===== config.mk =====
export PLATFORM = ihp-sg13g2
export DESIGN_NAME = some_vip_arbiter
export DESIGN_NICKNAME = d
export VERILOG_FILES = /design/src/rtl/some_vip_arbiter.sv
export SDC_FILE = /design/constraint.sdc
export NUM_CORES = 1
export LEC_CHECK = 0
export ABC_AREA = 1
export BUFFER_PORTS_ARGS = -buffer_cell sg13g2_buf_2
export CORE_UTILIZATION = 46
export CTS_BUF_LIST = sg13g2_buf_16
export CTS_CLUSTER_DIAMETER = 80
export DETAILED_ROUTE_END_ITERATION = 10
export PLACE_DENSITY = 0.78
export SLEW_MARGIN = 20
export SYNTH_ARGS = -nofsm -noshare
export SYNTH_HDL_FRONTEND = slang
export SYNTH_SLANG_ARGS = --single-unit

===== constraint.sdc =====
create_clock -name clk -period 1.2 [get_ports clk]
set_input_delay 0.18 -clock clk [delete_from_list [all_inputs] [get_ports clk]]
set_output_delay 0.18 -clock clk [all_outputs]
set_load 0.03 [all_outputs]

===== src/rtl/some_vip_arbiter.sv =====
// Round-robin arbiter sharing one valid/ready byte channel of the DUT
// between N_REQ requesters. A grant lasts at most MAX_BURST accepted beats
// or until the granted requester drops valid. The byte the DUT returns for
// each beat is routed back to the requester that issued it, two cycles after
// the transfer.
module some_vip_arbiter #(
  parameter int N_REQ     = 4,
  parameter int DATA_W    = 8,
  parameter int MAX_BURST = 4
) (
  input  logic                    clk,
  input  logic                    rst_n,
  input  logic [N_REQ-1:0]        req_valid_i,
  input  logic [N_REQ*DATA_W-1:0] req_data_i,
  output logic [N_REQ-1:0]        req_ready_o,
  output logic                    dut_valid_o,
  output logic [DATA_W-1:0]       dut_data_o,
  input  logic                    dut_ready_i,
  input  logic [DATA_W-1:0]       dut_data_i,
  output logic [N_REQ-1:0]        rsp_valid_o,
  output logic [DATA_W-1:0]       rsp_data_o,
  output logic [N_REQ-1:0]        grant_o,
  output logic                    busy_o
);

  localparam int IDX_W = $clog2(N_REQ);
  localparam int CNT_W = $clog2(MAX_BURST + 1);

  typedef enum logic {
    IDLE,
    GRANT
  } state_t;

  state_t             state;
  logic [IDX_W-1:0]   gnt_idx;
  logic [IDX_W-1:0]   last_gnt;
  logic [CNT_W-1:0]   beat_cnt;
  logic [IDX_W-1:0]   next_idx;
  logic               found;
  logic               xfer;

  logic               s1_valid;
  logic [IDX_W-1:0]   s1_idx;
  logic               s2_valid;
  logic [IDX_W-1:0]   s2_idx;
  logic [DATA_W-1:0]  s2_data;

  // Round-robin search: first requesting index strictly after last_gnt, with wrap.
  always_comb begin
    // NOTE: every combinational output gets a default before any conditional
    // assignment, otherwise the tool infers a latch to hold the old value.
    next_idx = '0;
    found    = 1'b0;
    for (int k = 1; k <= N_REQ; k++) begin
      if (!found && req_valid_i[(int'(last_gnt) + k) % N_REQ]) begin
        found    = 1'b1;
        next_idx = IDX_W'((int'(last_gnt) + k) % N_REQ);
      end
    end
  end

  // Combinational forwarding between the granted requester and the DUT port.
  always_comb begin
    req_ready_o = '0;
    dut_valid_o = 1'b0;
    dut_data_o  = '0;
    grant_o     = '0;
    busy_o      = 1'b0;
    if (state == GRANT) begin
      dut_valid_o          = req_valid_i[gnt_idx];
      dut_data_o           = req_data_i[gnt_idx*DATA_W +: DATA_W];
      req_ready_o[gnt_idx] = dut_ready_i;
      grant_o[gnt_idx]     = 1'b1;
      busy_o               = 1'b1;
    end
  end

  assign xfer = dut_valid_o & dut_ready_i;

  // Grant FSM: pick a winner in IDLE, count beats and release in GRANT.
  always_ff @(posedge clk or negedge rst_n) begin
    if (!rst_n) begin
      state    <= IDLE;
      gnt_idx  <= '0;
      last_gnt <= IDX_W'(N_REQ - 1);
      beat_cnt <= '0;
    end else begin
      // NOTE: sequential state uses non-blocking assignments so every
      // register samples the pre-edge values, independent of statement order.
      case (state)
        IDLE: begin
          if (found) begin
            gnt_idx  <= next_idx;
            beat_cnt <= '0;
            state    <= GRANT;
          end
        end
        GRANT: begin
          if (!req_valid_i[gnt_idx]) begin
            state    <= IDLE;
            last_gnt <= gnt_idx;
          end else if (xfer) begin
            if (beat_cnt == CNT_W'(MAX_BURST - 1)) begin
              beat_cnt <= CNT_W'(MAX_BURST);
              state    <= IDLE;
              last_gnt <= gnt_idx;
            end else begin
              beat_cnt <= beat_cnt + CNT_W'(1);
            end
          end
        end
        default: state <= IDLE;
      endcase
    end
  end

  // Response pipeline: stage 1 remembers who transferred, stage 2 captures the DUT byte.
  always_ff @(posedge clk or negedge rst_n) begin
    if (!rst_n) begin
      s1_valid <= 1'b0;
      s1_idx   <= '0;
      s2_valid <= 1'b0;
      s2_idx   <= '0;
      s2_data  <= '0;
    end else begin
      s1_valid <= xfer;
      s1_idx   <= gnt_idx;
      s2_valid <= s1_valid;
      s2_idx   <= s1_idx;
      s2_data  <= s1_valid ? dut_data_i : '0;
    end
  end

  // One-hot response strobe decoded from stage 2.
  always_comb begin
    rsp_valid_o = '0;
    if (s2_valid) rsp_valid_o[s2_idx] = 1'b1;
  end

  assign rsp_data_o = s2_data;

endmodule

# After elaboration in Yosys (flattened, before gate mapping)
# Cells that the tools add are included.
[totals]
regBits = 22
input_bits = 47
wordCells = 97
[classes]
muxes = 46
n_shift = 1
n_eq_ne = 6
n_lt_le_gt_ge = 8
addsub = 5
reduce_logical = 15
bitwise = 7
[op_table]
columns = ["op", "count"]
rows = [
  ["$shiftx A32 B6 Y8", 1],
  ["$mux W1", 21],
  ["$lt A3 B4 Y1 const B", 4],
  ["$mux W8", 2],
  ["$mux W2", 7],
  ["$mux W3", 4],
  ["$mux W4", 3],
  ["$bmux W1 S2", 5],
  ["$reduce_or A2 Y1", 4],
  ["$lt A2 B3 Y1 const B", 2],
  ["$ne A2 B1 Y1 const B", 3],
  ["$pmux W3 S2", 1],
  ["$reduce_and A3 Y1", 2],
  ["$logic_and A1 B1 Y1", 5],
  ["$add A2 B1 Y2 const B", 2],
  ["$add A2 B2 Y2 const B", 2],
  ["$and A1 B1 Y1 const A", 4],
  ["$and A4 B4 Y4", 1],
  ["$demux W1 S2", 2],
  ["$ge A2 B1 Y1 const B", 2],
  ["$ne A2 B2 Y1 const B", 2],
  ["$add A3 B1 Y3 const B", 1],
  ["$eq A3 B2 Y1 const B", 1],
  ["$logic_not A1 Y1", 3],
  ["other kinds (4)", 4],
]

# Logic depth before layout (Yosys ltp)
# Gate-level depths: netlist of run 1.
[depth]
depth_word = 18
depth_mapped = 11

# Least setup slack after synthesis of run 1
# OpenSTA, ideal clock, no wires.
[synth_timing]
path_kind = "register to output"
startpoint = "reg gnt_idx[0]"
endpoint = "out req_ready_o[1]"
path_buffers = 0
setup_slack_ns = 0.116
path_stages_with_launch = 5
arrival_ns = 0.904
path_cell_list = "dfrbpq_1 > inv_1 > nor2_1 > inv_1 > nor3_1"
[synth_between]
elab_chain_len = 6
[synth_rtl]
columns = ["item", "line_no", "rtl"]
rows = [
  ["start, declared", "35", "logic [IDX_W-1:0] gnt_idx;"],
  ["start signal, assigned", "93", "gnt_idx <= next_idx;"],
  ["$lt A2 B3 Y1 (implied by the code) / $ge A2 B1 Y1 (equally long branches)", "72", "req_ready_o[gnt_idx] = dut_ready_i;"],
  ["$logic_and A1 B1 Y1 (implied by the code)", "72", ""],
  ["$mux W1 (implied by the code)", "72", ""],
  ["$demux W1 S2 (*)", "72", ""],
  ["$and A4 B4 Y4 (no line) (*)", "n/a", ""],
  ["$mux W4 (*)", "69", "if (state == GRANT) begin"],
  ["end, declared", "15", "output logic [N_REQ-1:0] req_ready_o,"],
]
# Every way passes the cells marked *; elsewhere a longest branch is shown, timed or not.

# Worst setup path after layout of run 1
[layout_timing]
startpoint = "reg gnt_idx[0]"
endpoint = "out dut_data_o[6]"
[layout_between]
elab_chain_len = 2
[layout_rtl]
columns = ["item", "line_no", "rtl"]
rows = [
  ["$shiftx A32 B6 Y8", "71", "dut_data_o = req_data_i[gnt_idx*DATA_W +: DATA_W];"],
  ["$mux W8", "69", ""],
  ["end, declared", "17", "output logic [DATA_W-1:0] dut_data_o,"],
]
# No other way between the ends.

==> results of run 1 <==
-- metal layers --
| metal | vias to the layer above | share of wire [%] | track usage, % |
|---|---|---|---|
| Metal1 | 760 | - | - |
| Metal2 | 581 | 48 | 16.9 |
| Metal3 | 20 | 51 | 12.8 |
| Metal4 | 0 | 0.93 | 0 |
| Metal5 | - | 0 | 0 |
-- metrics by stage --
stage	instances	util (%)	hold WS, ns	total power, uW	instance area, um^2
after floorplan	168	-	0.184	2640	2300
after global placement	253	63.7	0.185	3140	3040
after CTS	260	68.9	0.187	4030	3290
after detailed placement	253	63.7	0.188	3170	3040
final	263	69.7	0.191	4080	3320
after global routing	263	69.7	0.191	4330	3320
-- registers in the layout (all words and copies together), names as in the netlist --
signal	count
s1_idx	2
last_gnt	2
s2_valid	1
beat_cnt	3
rsp_data_o	8
s2_idx	2
state	1
gnt_idx	2
s1_valid	1
-- worst paths after layout --
| check | endpoint | cells past startpoint |
|---|---|---|
| max reg2reg | gnt_idx[1]$_DFFE_PN0P_ | 9 |
| min reg2reg | s2_idx[0]$_DFF_PN0_ | 0 |
| min | rsp_data_o[0]$_DFF_PN0_ | 3 |
| max | dut_data_o[6] | 6 |
| min in group asynchronous | rsp_data_o[5]$_DFF_PN0_ | 1 |
| max in group asynchronous | s1_idx[0]$_DFF_PN0_ | 2 |
-- synth_stat cells, drive strengths merged (3+ instances only) --
| library cell | n |
|---|---|
| a21oi | 14 |
| a22oi | 17 |
| buf | 3 |
| dfrbpq | 22 |
| inv | 27 |
| nand2 | 36 |
| nand3 | 8 |
| nor2 | 19 |
| nor2b | 4 |
| nor3 | 8 |
| o21ai | 6 |
-- kinds of logic (layout without fill, tap and decap cells) --
kind of cell / Yosys count / count (layout) / share of synthesized area (%)
AND/OR/NAND/NOR: 77 / 77 / 27.7
AO/OA/AOI/OAI: 38 / 38 / 16.4
flip-flops: 22 / 22 / 46.8
buffers and inverters: 30 / 125 / 8.36
XOR/XNOR: 1 / 1 / 0.631
-- power by group --
part	switching, uW	internal, uW	total [uW]
Sequential	148	1350	1500
Combinational	1110	628	1740
Clock	224	611	835
Total	1490	2590	4080
-- area by class of cell --
type                            instances  area [um^2]
Multi-Input combinational cell        116         1040
Sequential cell                        22         1080
Clock inverter                          2         10.9
Inverter                               27          154
Fill cell                             242         1450
Timing Repair Buffer                   91          807
Clock buffer                            5          227
-- what timing repair did --
item,CTS,global route
setup buffers,0,3
resized for setup,5,7
endpoints found under the hold margin,0,0
setup endpoints to repair,8,13
pin swaps,0,2
-- worst reg2reg max path, stage by stage, from the launching register on --
cell      delay [ns]
dfrbpq_1        0.24
buf_1           0.12
nand2_1         0.05
o21ai_1         0.06
nor2_1          0.07
a21o_2          0.19
nor2_1          0.07
nand2_1         0.05
nor2_1          0.06
nor2b_1         0.03
==> impl_metrics.ini, run 1 <==
[timing]
period_needed_ns = 1.11
slew_violations = 0
slew_headroom_pct = 93.9
tightest_slew_ns = 0.152
period_share_pct = 92.9
finalSetupViolCount = 0
fmax_mhz = 897
rsz0062_at_grt = false
hold_viol = 0
fin_ws_ns = 0.0854
fin_tns_setup_ns = 0
fin_worst_skew_ns = 0.00114
drv_fanout = 0

[routing]
vias = 1361
drc = 0
drt-metal2-wl_um = 2770
drt_pass1_iterations = 4
via_per_inst = 5.17
wl_metal4_um = 53
wl_per_cell_um = 21.8
antenna_left = 0
metal3WireLength_um = 2900
routed_wl_um = 5730
drtIter0Drc = 89

[pwr]
p_leak_uw = 0.113
powerDensity_nw_per_um2 = 1230
peakVddDrop_mv = 13.1

[final_layout]
nNetsFinal = 310
area_growth_pct = 44.3
final_common_cell = buf_2
final_cell_mix = buf_2 (81), nand2_1 (29), inv_1 (25)
diodes = 0
drive_above_1_share_pct = 39.9

[setup_path]
reg2reg_slack_ns = 0.15
crit_path_max_incr_delay_ns = 0.23
path_buf_inv = 3
cp.required_ns = 1.02
end_kind = primary output
cp-startpoint = gnt_idx[0]$_DFFE_PN0P_
crit_arrival_ns = 0.93
crit_type = reg2out
reg2reg_from = last_gnt[0]$_DFFE_PN1P_
crit_family = buffers and inverters
startpoint_type = flip-flop
cpMostUsedCell = buf_2
critPathMaxFanout = 8
crit_path_cell_trace = inv_2 -> nor2_2 -> buf_2 -> a22oi_1 -> a21oi_1 -> buf_2
crit_slowest_cell = dfrbpq_2

[place]
dp_hpwl_um = 4750
gp_congestion = 0.622
io_buffers = 76
post-place-ws_ns = 0.0220

[clock_tree]
cts_sinks = 22
root_buffer = buf_16
cts_made_buffers = 5
hold_buffers = 0
tritoncts = built
clkTransAtPathRegs_ns = 0.02
clk_latency_ns = 0.13
cts.path.max_buffers = 2
htreeDepth = 2

[synthesis]
yosys.area.top_type = dfrbpq_1
syn_inst = 168
synth-seq-cells = 22
synth.top_cell.area_share_pct = 46.8
syn-cell-area_um2 = 2300
yosys_warnings = 1
synth_nets = 215
yosys-top-cells-area = dfrbpq_1 (47%), nand2_1 (9.1%), a22oi_1 (8.0%)
synthFlopType = dfrbpq_1
avgSynthCellArea_um2 = 13.7
yosysSeqAreaShare_pct = 46.8
ys_types = 20

[global_route]
grt_max_degree = 9
grt-ovfl-total = 0
grt_pass1_wl_um = 8900
antenna_found_initial = 0
grt_usage_pct = 7.32
grt_pass1_vias = 1431

[die]
n_tap_cell = 0
num_io_pins = 77
start_util_pct = 48.3
die_w_um = 106
core_region_area_um2 = 4770
dieArea_um2 = 11200
rows = 18
die_y_um = 106

[flow_run]
maxCapViolCount = 0

[worst_hold_path]
min_path_type = in2reg
min_from = dut_data_i[0]

[status]
status = completed
Power figures use the tool's default switching activity.
==> run 2, diff against run 1 <==
--- a/config.mk
+++ b/config.mk
@@ -7,11 +7,12 @@
 export LEC_CHECK = 0
 export ABC_AREA = 1
 export BUFFER_PORTS_ARGS = -buffer_cell sg13g2_buf_2
-export CORE_UTILIZATION = 46
-export CTS_BUF_LIST = sg13g2_buf_16
+export CAP_MARGIN = 20
+export CORE_UTILIZATION = 47
+export CTS_BUF_LIST = sg13g2_buf_8
 export CTS_CLUSTER_DIAMETER = 80
 export DETAILED_ROUTE_END_ITERATION = 10
-export PLACE_DENSITY = 0.78
+export PLACE_DENSITY = 0.79
 export SLEW_MARGIN = 20
 export SYNTH_ARGS = -nofsm -noshare
 export SYNTH_HDL_FRONTEND = slang
==> impl_metrics.ini, run 2 (synthesis results as in run 1) <==
[setup_path]
cp.required_ns = 1.02
crit_type = reg2out
startpoint_type = flip-flop
reg2reg_from = last_gnt[0]$_DFFE_PN1P_
crit_family = buffers and inverters
path_buf_inv = 3
end_kind = primary output
crit_arrival_ns = 0.93
reg2regPathDepth = 10
r2r-end = gnt_idx[0]$_DFFE_PN0P_
reg2reg_slack_ns = 0.14
critPathMaxFanout = 8
crit_path_max_incr_delay_ns = 0.23
cp-startpoint = gnt_idx[0]$_DFFE_PN0P_
crit_path_cell_trace = inv_2 -> nor2_2 -> buf_4 -> a22oi_1 -> a21oi_1 -> buf_2
crit_slowest_cell = dfrbpq_2

[routing]
metal3WireLength_um = 2800
wl_per_cell_um = 21.6
drc = 0
via_per_inst = 5.19
drt_pass1_iterations = 4
routed.top_layer = Metal4
vias = 1387
wl_metal4_um = 193
antenna_left = 0
drtIter0Drc = 59
routed_wl_um = 5760
drt-metal2-wl_um = 2770

[die]
core_region_area_um2 = 4740
start_util_pct = 48.6
num_io_pins = 77
die_y_um = 105
die_w_um = 105
rows = 18
dieArea_um2 = 11000
n_tap_cell = 0

[timing]
hold_viol = 0
fin_worst_skew_ns = 0.00236
fin_tns_setup_ns = 0
period_share_pct = 92.3
rsz0062_at_grt = false
fmax_mhz = 903
drv_fanout = 0
slew_headroom_pct = 91.6
tightest_slew_ns = 0.210
slew_violations = 0
finalSetupViolCount = 0
period_needed_ns = 1.11
fin_hold_ws_ns = 0.185

[global_route]
grt_usage_pct = 7.27
antenna_found_initial = 0
grt_max_degree = 9
grt_pass1_wl_um = 8510
grt-ovfl-total = 0
grt_pass1_vias = 1342

[clock_tree]
cts_made_buffers = 5
cts_sinks = 22
cts.path.max_buffers = 2
tritoncts = built
clkTransAtPathRegs_ns = 0.03
htreeDepth = 2
clk_latency_ns = 0.14
root_buffer = buf_8

[place]
dp_hpwl_um = 4830
io_buffers = 76
placed_cells = 255
gp_congestion = 0.625

[worst_hold_path]
holdPathEnd = rsp_data_o[2]$_DFF_PN0_
min_from = dut_data_i[2]
hold_depth = 3
min_path_type = in2reg

[final_layout]
nFillCells = 264
instances_no_fill = 267
multi_input_area_um2 = 1040
diodes = 0
final_common_cell = buf_2
area_growth_pct = 40.7
final_cell_mix = buf_2 (79), nand2_1 (29), inv_1 (26)
largest_reg_flops = 8
drive_above_1_share_pct = 38.2
nNetsFinal = 314
seq_area_um2 = 1080

[pwr]
p_leak_uw = 0.110
total_power_uw = 3750
peakVddDrop_mv = 9.83
powerDensity_nw_per_um2 = 1160

[status]
status = completed

[flow_run]
maxCapViolCount = 0
## run 2: worst max path at each step
stage / end / depth (start not counted)
after floorplan: req_ready_o[1] / 4
final: dut_data_o[3] / 6
after CTS: dut_data_o[3] / 5
after detailed placement: dut_data_o[1] / 6
after global placement: dut_data_o[1] / 6
after global routing: dut_data_o[5] / 6
## run 2: what timing repair did
action / CTS / global route
setup buffers: 0 / 5
pin swaps: 0 / 1
hold buffers: 0 / 0
resized for setup: 3 / 8
endpoints found under the setup margin: 10 / 12
cloned: 0 / 0
hold endpoints to repair: 0 / 0
## run 2: power breakdown
group / internal, uW / total, uW / switching, uW
clock network: 312 / 493 / 181
logic: 646 / 1770 / 1120
registers: 1350 / 1490 / 133
total: 2310 / 3750 / 1440
## run 2: metrics by stage
step	util, %	cell area (um^2)	worst slack (ns)
floorplan	-	2300	0.116
global placement	64.4	3050	0.100
detailed placement	64.4	3050	0.0660
CTS	67.2	3180	0.00795
global route	68.4	3240	0.0138
finish	68.4	3240	0.0927
## run 2: metal layers
metal / GRT usage (%) / up-vias
Metal1: - / 773
Metal3: 12.3 / 41
Metal4: 0.134 / 0
Metal2: 17.2 / 573
Metal5: 0 / -
## run 2: layout make-up
cell class	instances	area share [%]
clock buffers	5	3.64
clock inverters	2	0.336
inverters	27	4.70
multi-input cells	116	32.0
flip-flops and latches	22	33.4
repair buffers	95	25.9
## run 2: worst min-delay path: cells and delay by family
kind / cells / cell delay, ns
buffers and inverters: 2 / 0.08
and+or+nand+nor: 1 / 0.03
==> run 3, diff against run 2 <==
--- a/config.mk
+++ b/config.mk
@@ -7,12 +7,10 @@
 export LEC_CHECK = 0
 export ABC_AREA = 1
 export BUFFER_PORTS_ARGS = -buffer_cell sg13g2_buf_2
-export CAP_MARGIN = 20
-export CORE_UTILIZATION = 47
-export CTS_BUF_LIST = sg13g2_buf_8
+export CORE_UTILIZATION = 46
 export CTS_CLUSTER_DIAMETER = 80
 export DETAILED_ROUTE_END_ITERATION = 10
-export PLACE_DENSITY = 0.79
+export PLACE_DENSITY = 0.78
 export SLEW_MARGIN = 20
 export SYNTH_ARGS = -nofsm -noshare
 export SYNTH_HDL_FRONTEND = slang
==> impl_metrics.ini, run 3 (synthesis results as in run 1) <==
[global_route]
grt_pass1_wl_um = 8820
grt_usage_pct = 7.26
antenna_found_initial = 0
grt_max_degree = 9
grt_pass1_vias = 1433
grt-ovfl-total = 0

[timing]
rsz0062_at_grt = true
period_needed_ns = 1.15
fin_tns_setup_ns = 0
fmax_mhz = 870
slew_violations = 0
hold_viol = 0
fin_worst_skew_ns = 0.00359
drv_fanout = 0
finalSetupViolCount = 0
tightest_slew_ns = 0.146
slew_headroom_pct = 94.2
fin_hold_ws_ns = 0.132
period_share_pct = 95.8

[clock_tree]
hold_buffers = 0
cts_sinks = 22
cts.path.max_buffers = 2
clkTransAtPathRegs_ns = 0.04
tritoncts = built
root_buffer = buf_4
htreeDepth = 2
clk_latency_ns = 0.19
cts_made_buffers = 5

[pwr]
p_switching_uw = 1440
power_frac_seq_pct = 40.6
p_leak_uw = 0.113
peakVddDrop_mv = 14.3
powerDensity_nw_per_um2 = 1130
p_clk_share_pct = 8.6
swShare_pct = 39.1
combPwrFrac_pct = 50.9
p_int_uw = 2240

[status]
status = completed

[setup_path]
crit_arrival_ns = 0.97
crit_path_cell_trace = inv_2 -> nor2_2 -> buf_8 -> a22oi_1 -> a21oi_1 -> buf_2
crit_type = reg2out
cp.required_ns = 1.02
path_buf_inv = 3
crit_slowest_cell = dfrbpq_2
startpoint_type = flip-flop
crit_path_max_incr_delay_ns = 0.22
critPathMaxFanout = 6
end_kind = primary output
crit_family = buffers and inverters

[routing]
wl_metal4_um = 80
via_per_inst = 5.16
drt-metal2-wl_um = 2770
wl_per_cell_um = 21.4
drc = 0
metal3WireLength_um = 2890
vias = 1383
drt_pass1_iterations = 4
routed_wl_um = 5740
drtIter0Drc = 76
antenna_left = 0

[die]
die_y_um = 106
die_w_um = 106
start_util_pct = 48.3
core_region_area_um2 = 4770
dieArea_um2 = 11200
rows = 18
num_io_pins = 77
n_tap_cell = 0

[final_layout]
nNetsFinal = 315
area_growth_pct = 41.4
final_common_cell = buf_2
finish.utilization_pct = 68.3
instances_no_fill = 268
nFillCells = 260
drive_above_1_share_pct = 39.9
finalInstanceArea_um2 = 3260
final_cell_mix = buf_2 (79), nand2_1 (29), inv_1 (25)
diodes = 0
largest_reg_flops = 8

[place]
gp_congestion = 0.622
postPlaceCellArea_um2 = 3040
placed_cells = 253
io_buffers = 76
dp_hpwl_um = 4750

[flow_run]
maxCapViolCount = 0

[worst_hold_path]
min_path_type = in2reg
run 3: what timing repair did:
action,in CTS,in global routing
setup buffers,5,3
gates resized for setup,8,12
setup endpoints to repair,11,16
cloned,0,0
pin swaps,1,4
run 3: through the flow:
step           total power (uW)  setup slack, ns
6_report                   3670           0.0504
5_1_grt                    3920          -0.0329
4_1_cts                    3560           0.0108
3_5_place_dp               3170           0.0220
3_3_place_gp               3140           0.0474
2_1_floorplan              2640            0.116
run 3: final cells by class:
| type | instances | area [um^2] | area share [%] |
|---|---|---|---|
| clock inverter | 2 | 10.9 | 0.334 |
| clock buffer | 5 | 72.6 | 2.23 |
| timing repair buffer | 96 | 889 | 27.3 |
| sequential | 22 | 1080 | 33.3 |
| inverter | 27 | 158 | 4.85 |
| multi-input combinational | 116 | 1040 | 32.0 |
run 3: worst paths after layout:
check                                       start                       to  slack [ns]  cells past startpoint
setup / recovery           gnt_idx[0]$_DFFE_PN0P_            dut_data_o[6]        0.05                      6
min in group asynchronous                   rst_n      s2_idx[0]$_DFF_PN0_        0.23                      1
max in group asynchronous                   rst_n      s2_idx[1]$_DFF_PN0_        0.77                      2
setup reg to reg           gnt_idx[1]$_DFFE_PN0P_  last_gnt[0]$_DFFE_PN1P_        0.14                     11
hold / removal                      dut_data_i[0]  rsp_data_o[0]$_DFF_PN0_        0.13                      3
hold reg to reg               s1_idx[0]$_DFF_PN0_      s2_idx[0]$_DFF_PN0_        0.20                      0
run 3: power groups by stage:
stage,Combinational (uW),Clock (uW),Sequential (uW)
after floorplan,1120,0,1510
after global placement,1660,0,1480
after detailed placement,1680,0,1490
after CTS,1760,320,1480
after global routing,2050,349,1520
final,1870,315,1490
run 3: routing by layer:
metal   GRT usage, %  up-vias  share of wire (%)
Metal1             -      769                  -
Metal2          16.9      588                 48
Metal3          12.6       26                 50
Metal4             0        0                1.4
Metal5             0        -                  0
run 3: worst min-delay path, stage by stage:
cell and delay, ns:
buf_2 0.06, nand2_1 0.03, inv_1 0.02
